## src/rtl/dyn_reconf_pkg.sv

```systemverilog
// Shared widths, DRP register map and address decode for the dyn_reconf_drp register file.
// Address map follows the PLL/MMCM DRP layout: 23 x 16-bit configuration registers.
package dyn_reconf_pkg;

    localparam int DATA_W   = 16;
    localparam int ADDR_W   = 7;
    localparam int NUM_REGS = 23;

    localparam logic [ADDR_W-1:0] ADDR_CLKREG1_5  = 7'h06;
    localparam logic [ADDR_W-1:0] ADDR_CLKREG2_5  = 7'h07;
    localparam logic [ADDR_W-1:0] ADDR_CLKREG1_0  = 7'h08;
    localparam logic [ADDR_W-1:0] ADDR_CLKREG2_0  = 7'h09;
    localparam logic [ADDR_W-1:0] ADDR_CLKREG1_1  = 7'h0A;
    localparam logic [ADDR_W-1:0] ADDR_CLKREG2_1  = 7'h0B;
    localparam logic [ADDR_W-1:0] ADDR_CLKREG1_2  = 7'h0C;
    localparam logic [ADDR_W-1:0] ADDR_CLKREG2_2  = 7'h0D;
    localparam logic [ADDR_W-1:0] ADDR_CLKREG1_3  = 7'h0E;
    localparam logic [ADDR_W-1:0] ADDR_CLKREG2_3  = 7'h0F;
    localparam logic [ADDR_W-1:0] ADDR_CLKREG1_4  = 7'h10;
    localparam logic [ADDR_W-1:0] ADDR_CLKREG2_4  = 7'h11;
    localparam logic [ADDR_W-1:0] ADDR_CLKREG1_6  = 7'h12;
    localparam logic [ADDR_W-1:0] ADDR_CLKREG2_6  = 7'h13;
    localparam logic [ADDR_W-1:0] ADDR_CLKREG1_FB = 7'h14;
    localparam logic [ADDR_W-1:0] ADDR_CLKREG2_FB = 7'h15;
    localparam logic [ADDR_W-1:0] ADDR_DIVREG     = 7'h16;
    localparam logic [ADDR_W-1:0] ADDR_LOCKREG1   = 7'h18;
    localparam logic [ADDR_W-1:0] ADDR_LOCKREG2   = 7'h19;
    localparam logic [ADDR_W-1:0] ADDR_LOCKREG3   = 7'h1A;
    localparam logic [ADDR_W-1:0] ADDR_POWERREG   = 7'h28;
    localparam logic [ADDR_W-1:0] ADDR_FILTREG1   = 7'h4E;
    localparam logic [ADDR_W-1:0] ADDR_FILTREG2   = 7'h4F;

    typedef struct packed {
        logic       hit;
        logic [4:0] idx;
    } reg_sel_t;

    // Maps a DRP address onto a storage slot; hit=0 marks an unmapped address.
    function automatic reg_sel_t decode_addr(input logic [ADDR_W-1:0] addr);
        reg_sel_t sel;
        sel.hit = 1'b1;
        sel.idx = 5'd0;
        case (addr)
            ADDR_CLKREG1_5:  sel.idx = 5'd0;
            ADDR_CLKREG2_5:  sel.idx = 5'd1;
            ADDR_CLKREG1_0:  sel.idx = 5'd2;
            ADDR_CLKREG2_0:  sel.idx = 5'd3;
            ADDR_CLKREG1_1:  sel.idx = 5'd4;
            ADDR_CLKREG2_1:  sel.idx = 5'd5;
            ADDR_CLKREG1_2:  sel.idx = 5'd6;
            ADDR_CLKREG2_2:  sel.idx = 5'd7;
            ADDR_CLKREG1_3:  sel.idx = 5'd8;
            ADDR_CLKREG2_3:  sel.idx = 5'd9;
            ADDR_CLKREG1_4:  sel.idx = 5'd10;
            ADDR_CLKREG2_4:  sel.idx = 5'd11;
            ADDR_CLKREG1_6:  sel.idx = 5'd12;
            ADDR_CLKREG2_6:  sel.idx = 5'd13;
            ADDR_CLKREG1_FB: sel.idx = 5'd14;
            ADDR_CLKREG2_FB: sel.idx = 5'd15;
            ADDR_DIVREG:     sel.idx = 5'd16;
            ADDR_LOCKREG1:   sel.idx = 5'd17;
            ADDR_LOCKREG2:   sel.idx = 5'd18;
            ADDR_LOCKREG3:   sel.idx = 5'd19;
            ADDR_POWERREG:   sel.idx = 5'd20;
            ADDR_FILTREG1:   sel.idx = 5'd21;
            ADDR_FILTREG2:   sel.idx = 5'd22;
            default: begin
                sel.hit = 1'b0;
                sel.idx = 5'd0;
            end
        endcase
        return sel;
    endfunction

endpackage

```

## src/rtl/dyn_reconf_if.sv

```systemverilog
// DRP handshake bundle: address, enable, write-enable, data in/out and ready.
interface dyn_reconf_if;
    import dyn_reconf_pkg::*;

    logic [ADDR_W-1:0] DADDR;
    logic              DEN;
    logic              DWE;
    logic [DATA_W-1:0] DI;
    logic [DATA_W-1:0] DO;
    logic              DRDY;

    modport master (output DADDR, DEN, DWE, DI, input DO, DRDY);
    modport slave  (input DADDR, DEN, DWE, DI, output DO, DRDY);
endinterface

```

## src/rtl/dyn_reconf_drp.sv

```systemverilog
// DRP register file for the PLL/MMCM model; registers drive the core continuously.
// Optional DYN_RECONF_ADDR_WARN_EN: simulation notice on unmapped-address accesses.
module dyn_reconf_drp
    import dyn_reconf_pkg::*;
(
    input  logic              DCLK,
    input  logic              RST,
    input  logic              PWRDWN,
    dyn_reconf_if.slave       drp,
    output logic [DATA_W-1:0] ClkReg1_0,
    output logic [DATA_W-1:0] ClkReg1_1,
    output logic [DATA_W-1:0] ClkReg1_2,
    output logic [DATA_W-1:0] ClkReg1_3,
    output logic [DATA_W-1:0] ClkReg1_4,
    output logic [DATA_W-1:0] ClkReg1_5,
    output logic [DATA_W-1:0] ClkReg1_6,
    output logic [DATA_W-1:0] ClkReg1_FB,
    output logic [DATA_W-1:0] ClkReg2_0,
    output logic [DATA_W-1:0] ClkReg2_1,
    output logic [DATA_W-1:0] ClkReg2_2,
    output logic [DATA_W-1:0] ClkReg2_3,
    output logic [DATA_W-1:0] ClkReg2_4,
    output logic [DATA_W-1:0] ClkReg2_5,
    output logic [DATA_W-1:0] ClkReg2_6,
    output logic [DATA_W-1:0] ClkReg2_FB,
    output logic [DATA_W-1:0] DivReg,
    output logic [DATA_W-1:0] LockReg1,
    output logic [DATA_W-1:0] LockReg2,
    output logic [DATA_W-1:0] LockReg3,
    output logic [DATA_W-1:0] FiltReg1,
    output logic [DATA_W-1:0] FiltReg2,
    output logic [DATA_W-1:0] PowerReg
);

    logic [DATA_W-1:0] regs_r [0:NUM_REGS-1];
    logic [DATA_W-1:0] do_r;
    logic              drdy_r;
    reg_sel_t          sel_s;

    // Address decode of the current DRP address
    always_comb begin
        sel_s = decode_addr(drp.DADDR);
    end

    // Register file, read data and ready flag; power-down freezes everything but DRDY
    always_ff @(posedge DCLK or negedge RST) begin
        if (!RST) begin
            for (int i = 0; i < NUM_REGS; i++) begin
                regs_r[i] <= {DATA_W{1'b0}};
            end
            do_r   <= {DATA_W{1'b0}};
            drdy_r <= 1'b0;
        end else if (PWRDWN) begin
            drdy_r <= 1'b0;
        end else if (drp.DEN) begin
            drdy_r <= 1'b0;
            if (drp.DWE) begin
                if (sel_s.hit) begin
                    regs_r[sel_s.idx] <= drp.DI;
                end
            end else begin
                do_r <= sel_s.hit ? regs_r[sel_s.idx] : {DATA_W{1'b0}};
            end
        end else begin
            drdy_r <= 1'b1;
        end
    end

`ifdef DYN_RECONF_ADDR_WARN_EN
    // Simulation-only notice for accepted accesses outside the register map
    always @(posedge DCLK) begin
        if (RST && !PWRDWN && drp.DEN && !sel_s.hit) begin
            $display("%0t dyn_reconf_drp warning: unmapped %s at address 7'h%02h",
                     $time, drp.DWE ? "write" : "read", drp.DADDR);
        end
    end
`else
`endif

    assign drp.DO     = do_r;
    assign drp.DRDY   = drdy_r;

    assign ClkReg1_5  = regs_r[0];
    assign ClkReg2_5  = regs_r[1];
    assign ClkReg1_0  = regs_r[2];
    assign ClkReg2_0  = regs_r[3];
    assign ClkReg1_1  = regs_r[4];
    assign ClkReg2_1  = regs_r[5];
    assign ClkReg1_2  = regs_r[6];
    assign ClkReg2_2  = regs_r[7];
    assign ClkReg1_3  = regs_r[8];
    assign ClkReg2_3  = regs_r[9];
    assign ClkReg1_4  = regs_r[10];
    assign ClkReg2_4  = regs_r[11];
    assign ClkReg1_6  = regs_r[12];
    assign ClkReg2_6  = regs_r[13];
    assign ClkReg1_FB = regs_r[14];
    assign ClkReg2_FB = regs_r[15];
    assign DivReg     = regs_r[16];
    assign LockReg1   = regs_r[17];
    assign LockReg2   = regs_r[18];
    assign LockReg3   = regs_r[19];
    assign PowerReg   = regs_r[20];
    assign FiltReg1   = regs_r[21];
    assign FiltReg2   = regs_r[22];

endmodule

```

## src/flat_wrapper.sv

```systemverilog
// flat-port wrapper written by rule: the top's interface ports become plain ports
module dyn_reconf_drp_flat import dyn_reconf_pkg::*;
  (DCLK, RST, PWRDWN, ClkReg1_0, ClkReg1_1, ClkReg1_2, ClkReg1_3, ClkReg1_4, ClkReg1_5, ClkReg1_6, ClkReg1_FB, ClkReg2_0, ClkReg2_1, ClkReg2_2, ClkReg2_3, ClkReg2_4, ClkReg2_5, ClkReg2_6, ClkReg2_FB, DivReg, LockReg1, LockReg2, LockReg3, FiltReg1, FiltReg2, PowerReg, drp_DADDR, drp_DEN, drp_DWE, drp_DI, drp_DO, drp_DRDY);
  dyn_reconf_if drp_i ();
  input  logic DCLK;
  input  logic RST;
  input  logic PWRDWN;
  output logic [DATA_W-1:0] ClkReg1_0;
  output logic [DATA_W-1:0] ClkReg1_1;
  output logic [DATA_W-1:0] ClkReg1_2;
  output logic [DATA_W-1:0] ClkReg1_3;
  output logic [DATA_W-1:0] ClkReg1_4;
  output logic [DATA_W-1:0] ClkReg1_5;
  output logic [DATA_W-1:0] ClkReg1_6;
  output logic [DATA_W-1:0] ClkReg1_FB;
  output logic [DATA_W-1:0] ClkReg2_0;
  output logic [DATA_W-1:0] ClkReg2_1;
  output logic [DATA_W-1:0] ClkReg2_2;
  output logic [DATA_W-1:0] ClkReg2_3;
  output logic [DATA_W-1:0] ClkReg2_4;
  output logic [DATA_W-1:0] ClkReg2_5;
  output logic [DATA_W-1:0] ClkReg2_6;
  output logic [DATA_W-1:0] ClkReg2_FB;
  output logic [DATA_W-1:0] DivReg;
  output logic [DATA_W-1:0] LockReg1;
  output logic [DATA_W-1:0] LockReg2;
  output logic [DATA_W-1:0] LockReg3;
  output logic [DATA_W-1:0] FiltReg1;
  output logic [DATA_W-1:0] FiltReg2;
  output logic [DATA_W-1:0] PowerReg;
  input wire logic [$bits(drp_i.DADDR)-1:0] drp_DADDR;
  input wire logic [$bits(drp_i.DEN)-1:0] drp_DEN;
  input wire logic [$bits(drp_i.DWE)-1:0] drp_DWE;
  input wire logic [$bits(drp_i.DI)-1:0] drp_DI;
  output wire logic [$bits(drp_i.DO)-1:0] drp_DO;
  output wire logic [$bits(drp_i.DRDY)-1:0] drp_DRDY;
  assign drp_i.DADDR = drp_DADDR;
  assign drp_i.DEN = drp_DEN;
  assign drp_i.DWE = drp_DWE;
  assign drp_i.DI = drp_DI;
  assign drp_DO = drp_i.DO;
  assign drp_DRDY = drp_i.DRDY;
  dyn_reconf_drp u_core (.DCLK(DCLK), .RST(RST), .PWRDWN(PWRDWN), .drp(drp_i), .ClkReg1_0(ClkReg1_0), .ClkReg1_1(ClkReg1_1), .ClkReg1_2(ClkReg1_2), .ClkReg1_3(ClkReg1_3), .ClkReg1_4(ClkReg1_4), .ClkReg1_5(ClkReg1_5), .ClkReg1_6(ClkReg1_6), .ClkReg1_FB(ClkReg1_FB), .ClkReg2_0(ClkReg2_0), .ClkReg2_1(ClkReg2_1), .ClkReg2_2(ClkReg2_2), .ClkReg2_3(ClkReg2_3), .ClkReg2_4(ClkReg2_4), .ClkReg2_5(ClkReg2_5), .ClkReg2_6(ClkReg2_6), .ClkReg2_FB(ClkReg2_FB), .DivReg(DivReg), .LockReg1(LockReg1), .LockReg2(LockReg2), .LockReg3(LockReg3), .FiltReg1(FiltReg1), .FiltReg2(FiltReg2), .PowerReg(PowerReg));
endmodule
```

## config.mk

```make
export PLATFORM = asap7
export DESIGN_NAME = dyn_reconf_drp_flat
export DESIGN_NICKNAME = d
export VERILOG_FILES = /design/src/rtl/dyn_reconf_pkg.sv /design/src/rtl/dyn_reconf_if.sv /design/src/rtl/dyn_reconf_drp.sv /design/src/flat_wrapper.sv
export SDC_FILE = /design/constraint.sdc
export NUM_CORES = 1
export LEC_CHECK = 0
export ABC_AREA = 1
export BUFFER_PORTS_ARGS = -buffer_cell BUFx2_ASAP7_75t_R
export CORE_UTILIZATION = 45
export CORNER = WC
export DETAILED_ROUTE_END_ITERATION = 10
export PLACE_DENSITY = 0.67
export SYNTH_ARGS = -nofsm -noshare
export SYNTH_HDL_FRONTEND = slang
export SYNTH_SLANG_ARGS = --single-unit
```

## constraint.sdc

```tcl
# times in ps, capacitances in fF
create_clock -name DCLK -period 1610 [get_ports DCLK]
set_input_delay 322 -clock DCLK [delete_from_list [all_inputs] [get_ports DCLK]]
set_output_delay 322 -clock DCLK [all_outputs]
set_load 1 [all_outputs]
```

==> results.yml <==
outcome:
  run_status: "completed"
global_route:
  first_global_vias: 24409
  grt_overflow: 0
  global_route_wire_length_before_repair_um: 16200
  grt_start_max_net_pins: 94
  track_usage_pct: 14.9
clocking:
  clockRootBuffer: "BUFx8_ASAP7_75t_R"
  post_cts.resized_instances: 0
  cts_tree: "built"
  cts_max_level: 1
  cts_inserted_buffers: 24
  cts_setup_buffers: 0
  tritoncts_num_sinks: 385
  cts_buffer_depth: 3
  post_cts_hold_buffer_count: 0
  worst_skew_pair.late_latency_ps: 140
  clk_transition_reported_paths_ps: 24
route:
  routed-wl-m4_um: 1860
  post-route-drc-count: 0
  ant_nets: 0
  via_per_inst: 8.19
  post_drt_wl_per_cell_um: 3.25
  route.layer.m2.wl_um: 3730
  drtPass1Iterations: 6
  vias: 28944
  routed-wl-m3_um: 5550
  drt_iter0_markers: 685
  routed_wl_um: 11500
run:
  drv.max_cap_violation_count: 0
sta:
  clock-skew-final_ps: 14.8
  timing_hold_violations_final: 0
  layout_worst_path_cycle_share_pct: 74.5
  max_slew.worst_pin.slew_ps: 276
  grt_setup_unrepaired: "false"
  layout_min_cycle_time_ps: 1200
  final_max_slew_viol_count: 0
  worst_slew_margin_rel_pct: 13.7
  timing.final.setup_violations: 0
  final_critical_path_setup_slack_ps: 410
  fin_setup_tns_ps: 0
  fmaxAchievable_mhz: 833
worst_setup_path:
  timing.critical_path.fanout_max: 46
  critical_path.startpoint_type: "input port"
  cp.arrival_ps: 1301
  worst_setup_path_end_kind: "register"
  slowest_stage: "NOR2x1_ASAP7_75t_R"
  critPathRequiredTime_ps: 1711
  cp_cell_sequence: "BUFx2 > INVx2 > AND3x1 > OAI21x1 > NAND2x1 > BUFx5 > NOR2x1 > NAND2x1 > BUFx2 > NOR2x1 > BUFx3 > NAND2x2 > AO21x2"
  timing.setup.critical_path_class: "input port to register"
  crit_path_max_incr_delay_ps: 147
die:
  die-width_um: 29.9
  floorplan.core_area_um2: 766
  chipHeight_um: 29.9
  design.die.area_um2: 891
  ios: 413
  rows: 102
  initial_utilization_pct: 45.6
pwr:
  p_per_area_mw_per_mm2: 1020
  internal-power_w: 0.000258
  power_switching_share_pct: 35.6
  leakagePower_nw: 4690
  clockPowerShare_pct: 44.1
  total_switching_power_w: 0.000145
  p_comb_share_pct: 21.2
  ir_worst_vdd_uv: 790
  pwr-share-seq_pct: 34.7
placed_design:
  place_ws_ps: 282
  port_buffers: 412
  dp_cells: 3491
  routabilityCongestion: 0.608
  dpl.hpwl_um: 8220
cells_and_area:
  seqCellArea_um2: 146
  most-common-layout-cells: "BUFx2_ASAP7_75t_R, INVx1_ASAP7_75t_R, DFFASRHQNx1_ASAP7_75t_R, TIEHIx1_ASAP7_75t_R, AND3x1_ASAP7_75t_R"
  most_common_library_cell_in_the_layout_ignoring_fill_and_taps: "BUFx2_ASAP7_75t_R"
  number_of_standard_cells_in_the_final_layout_excluding_fillers: 3534
  antenna_cells: 0
  filler_cells_inserted: 4156
  finish.net_count: 3289
  total_area_of_multi_input_combinational_cells_um2: 166
  final_layout_size_suffix_gt1_share_pct: 19.9
  layout_stage_area_growth_over_the_synthesis_result_pct: 14.2
hold_path:
  worst_min_delay_path_class: "register to register"
synth:
  postSynthAreaPerCell_um2: 0.133
  netlist_area_um2: 349
  synth.yosys.seq_area_share_pct: 41.8
  yosys_register_bits: 385
  yosysWarningCount: 1
  synth_cell_types: 33
  synthCells: 2632
==> kinds of logic (layout without fill, tap and decap cells) <==
| kind of cell | Yosys count | after routing | share of synthesized area [%] |
|---|---|---|---|
| other cells | 1 | 385 | 0.0125 |
| xor+xnor | 1 | 1 | 0.0459 |
| compound gates | 858 | 858 | 25.7 |
| buf+inv | 653 | 915 | 10.7 |
| simple gates | 734 | 734 | 21.8 |
| flops | 385 | 385 | 41.8 |
==> power by group through the flow <==
stage	Clock, W	Combinational [W]	Sequential (W)
2_1_floorplan	0	0.0000615	0.000144
3_3_place_gp	0	0.0000850	0.000144
3_5_place_dp	0	0.0000854	0.000144
4_1_cts	0.000178	0.0000856	0.000141
5_1_grt	0.000185	0.0000899	0.000142
6_report	0.000180	0.0000863	0.000141
==> critical path: cells and delay by family <==
kind	cells	cell delay (ps)
AO/OA/AOI/OAI	2	94
buffers and inverters	5	377
AND/OR/NAND/NOR	6	485
==> metal layers <==
| metal | track usage [%] | up-vias | part of all wire, % |
|---|---|---|---|
| M7 | 0 | - | 0 |
| M6 | 0 | 0 | 0 |
| M5 | 2.56 | 0 | 2.9 |
| M4 | 5.15 | 370 | 16 |
| M3 | 30.3 | 2959 | 48 |
| M2 | 35.2 | 16113 | 32 |
| M1 | - | 9502 | - |
==> path summary, 6_finish.rpt <==
check | cells after the start | slack (ps) | end | startpoint
max | 13 | 410 | u_core.ClkReg1_FB[9]$_DFFE_PN0P_ | drp_DADDR[5]
min | 3 | 107 | u_core.drp.DO[4]$_DFFE_PN0P_ | u_core.drp.DO[4]$_DFFE_PN0P_
max reg2reg | 7 | 1238 | u_core.drp.DO[5]$_DFFE_PN0P_ | u_core.ClkReg2_6[5]$_DFFE_PN0P_
min reg2reg | 3 | 107 | u_core.drp.DO[4]$_DFFE_PN0P_ | u_core.drp.DO[4]$_DFFE_PN0P_
max in group asynchronous | 3 | 1013 | u_core.FiltReg2[7]$_DFFE_PN0P_ | RST
min in group asynchronous | 1 | 191 | u_core.ClkReg1_6[14]$_DFFE_PN0P_ | RST
==> final cells by class <==
| type | instances | share of cell area, % |
|---|---|---|
| Clock buffer | 39 | 2.41 |
| Clock inverter | 4 | 0.0841 |
| Inverter | 411 | 4.56 |
| Multi-Input combinational cell | 1593 | 41.6 |
| Sequential cell | 385 | 36.6 |
| Tap cell | 256 | 1.87 |
| Tie cell | 385 | 4.22 |
| Timing Repair Buffer | 461 | 8.71 |
==> cell usage after synthesis <==
cell type	instances	share of area, %
BUFx4_ASAP7_75t_R	2	0.058
AOI21x1_ASAP7_75t_R	238	8.0
NOR2x1_ASAP7_75t_R	129	3.2
BUFx3_ASAP7_75t_R	57	1.4
DFFASRHQNx1_ASAP7_75t_R	385	42
TIEHIx1_ASAP7_75t_R	1	0.013
NOR3x2_ASAP7_75t_R	1	0.084
OAI21x1_ASAP7_75t_R	201	6.7
OA21x2_ASAP7_75t_R	36	1.1
NAND3x1_ASAP7_75t_R	3	0.14
NOR3x1_ASAP7_75t_R	130	6.0
AND2x2_ASAP7_75t_R	7	0.18
INVx1_ASAP7_75t_R	402	5.0
BUFx5_ASAP7_75t_R	3	0.10
INVx3_ASAP7_75t_R	1	0.021
INVx2_ASAP7_75t_R	8	0.13
NAND2x1_ASAP7_75t_R	60	1.5
XNOR2x2_ASAP7_75t_R	1	0.046
BUFx4f_ASAP7_75t_R	1	0.033
OR4x1_ASAP7_75t_R	1	0.029
AND3x1_ASAP7_75t_R	372	9.3
OAI22x1_ASAP7_75t_R	4	0.17
AO21x2_ASAP7_75t_R	61	1.8
AOI211x1_ASAP7_75t_R	1	0.050
NAND2x2_ASAP7_75t_R	21	0.88
OR2x2_ASAP7_75t_R	1	0.025
AO21x1_ASAP7_75t_R	316	7.9
OR3x1_ASAP7_75t_R	1	0.025
AOI22x1_ASAP7_75t_R	1	0.042
BUFx6f_ASAP7_75t_R	8	0.33
NAND3x2_ASAP7_75t_R	1	0.084
NOR2x2_ASAP7_75t_R	7	0.29
BUFx2_ASAP7_75t_R	171	3.6
==> stage by stage <==
| stage | power [W] | util, % | area [µm²] | hold WS (ps) |
|---|---|---|---|---|
| 2_1_floorplan | 0.000205 | - | 366 | 108 |
| 3_3_place_gp | 0.000229 | 50.8 | 389 | 105 |
| 3_5_place_dp | 0.000230 | 50.8 | 389 | 106 |
| 4_1_cts | 0.000406 | 52.1 | 399 | 107 |
| 5_1_grt | 0.000417 | 52.1 | 399 | 111 |
| 6_report | 0.000407 | 52.1 | 399 | 107 |
No activity file was read; power rests on OpenSTA's default activity.
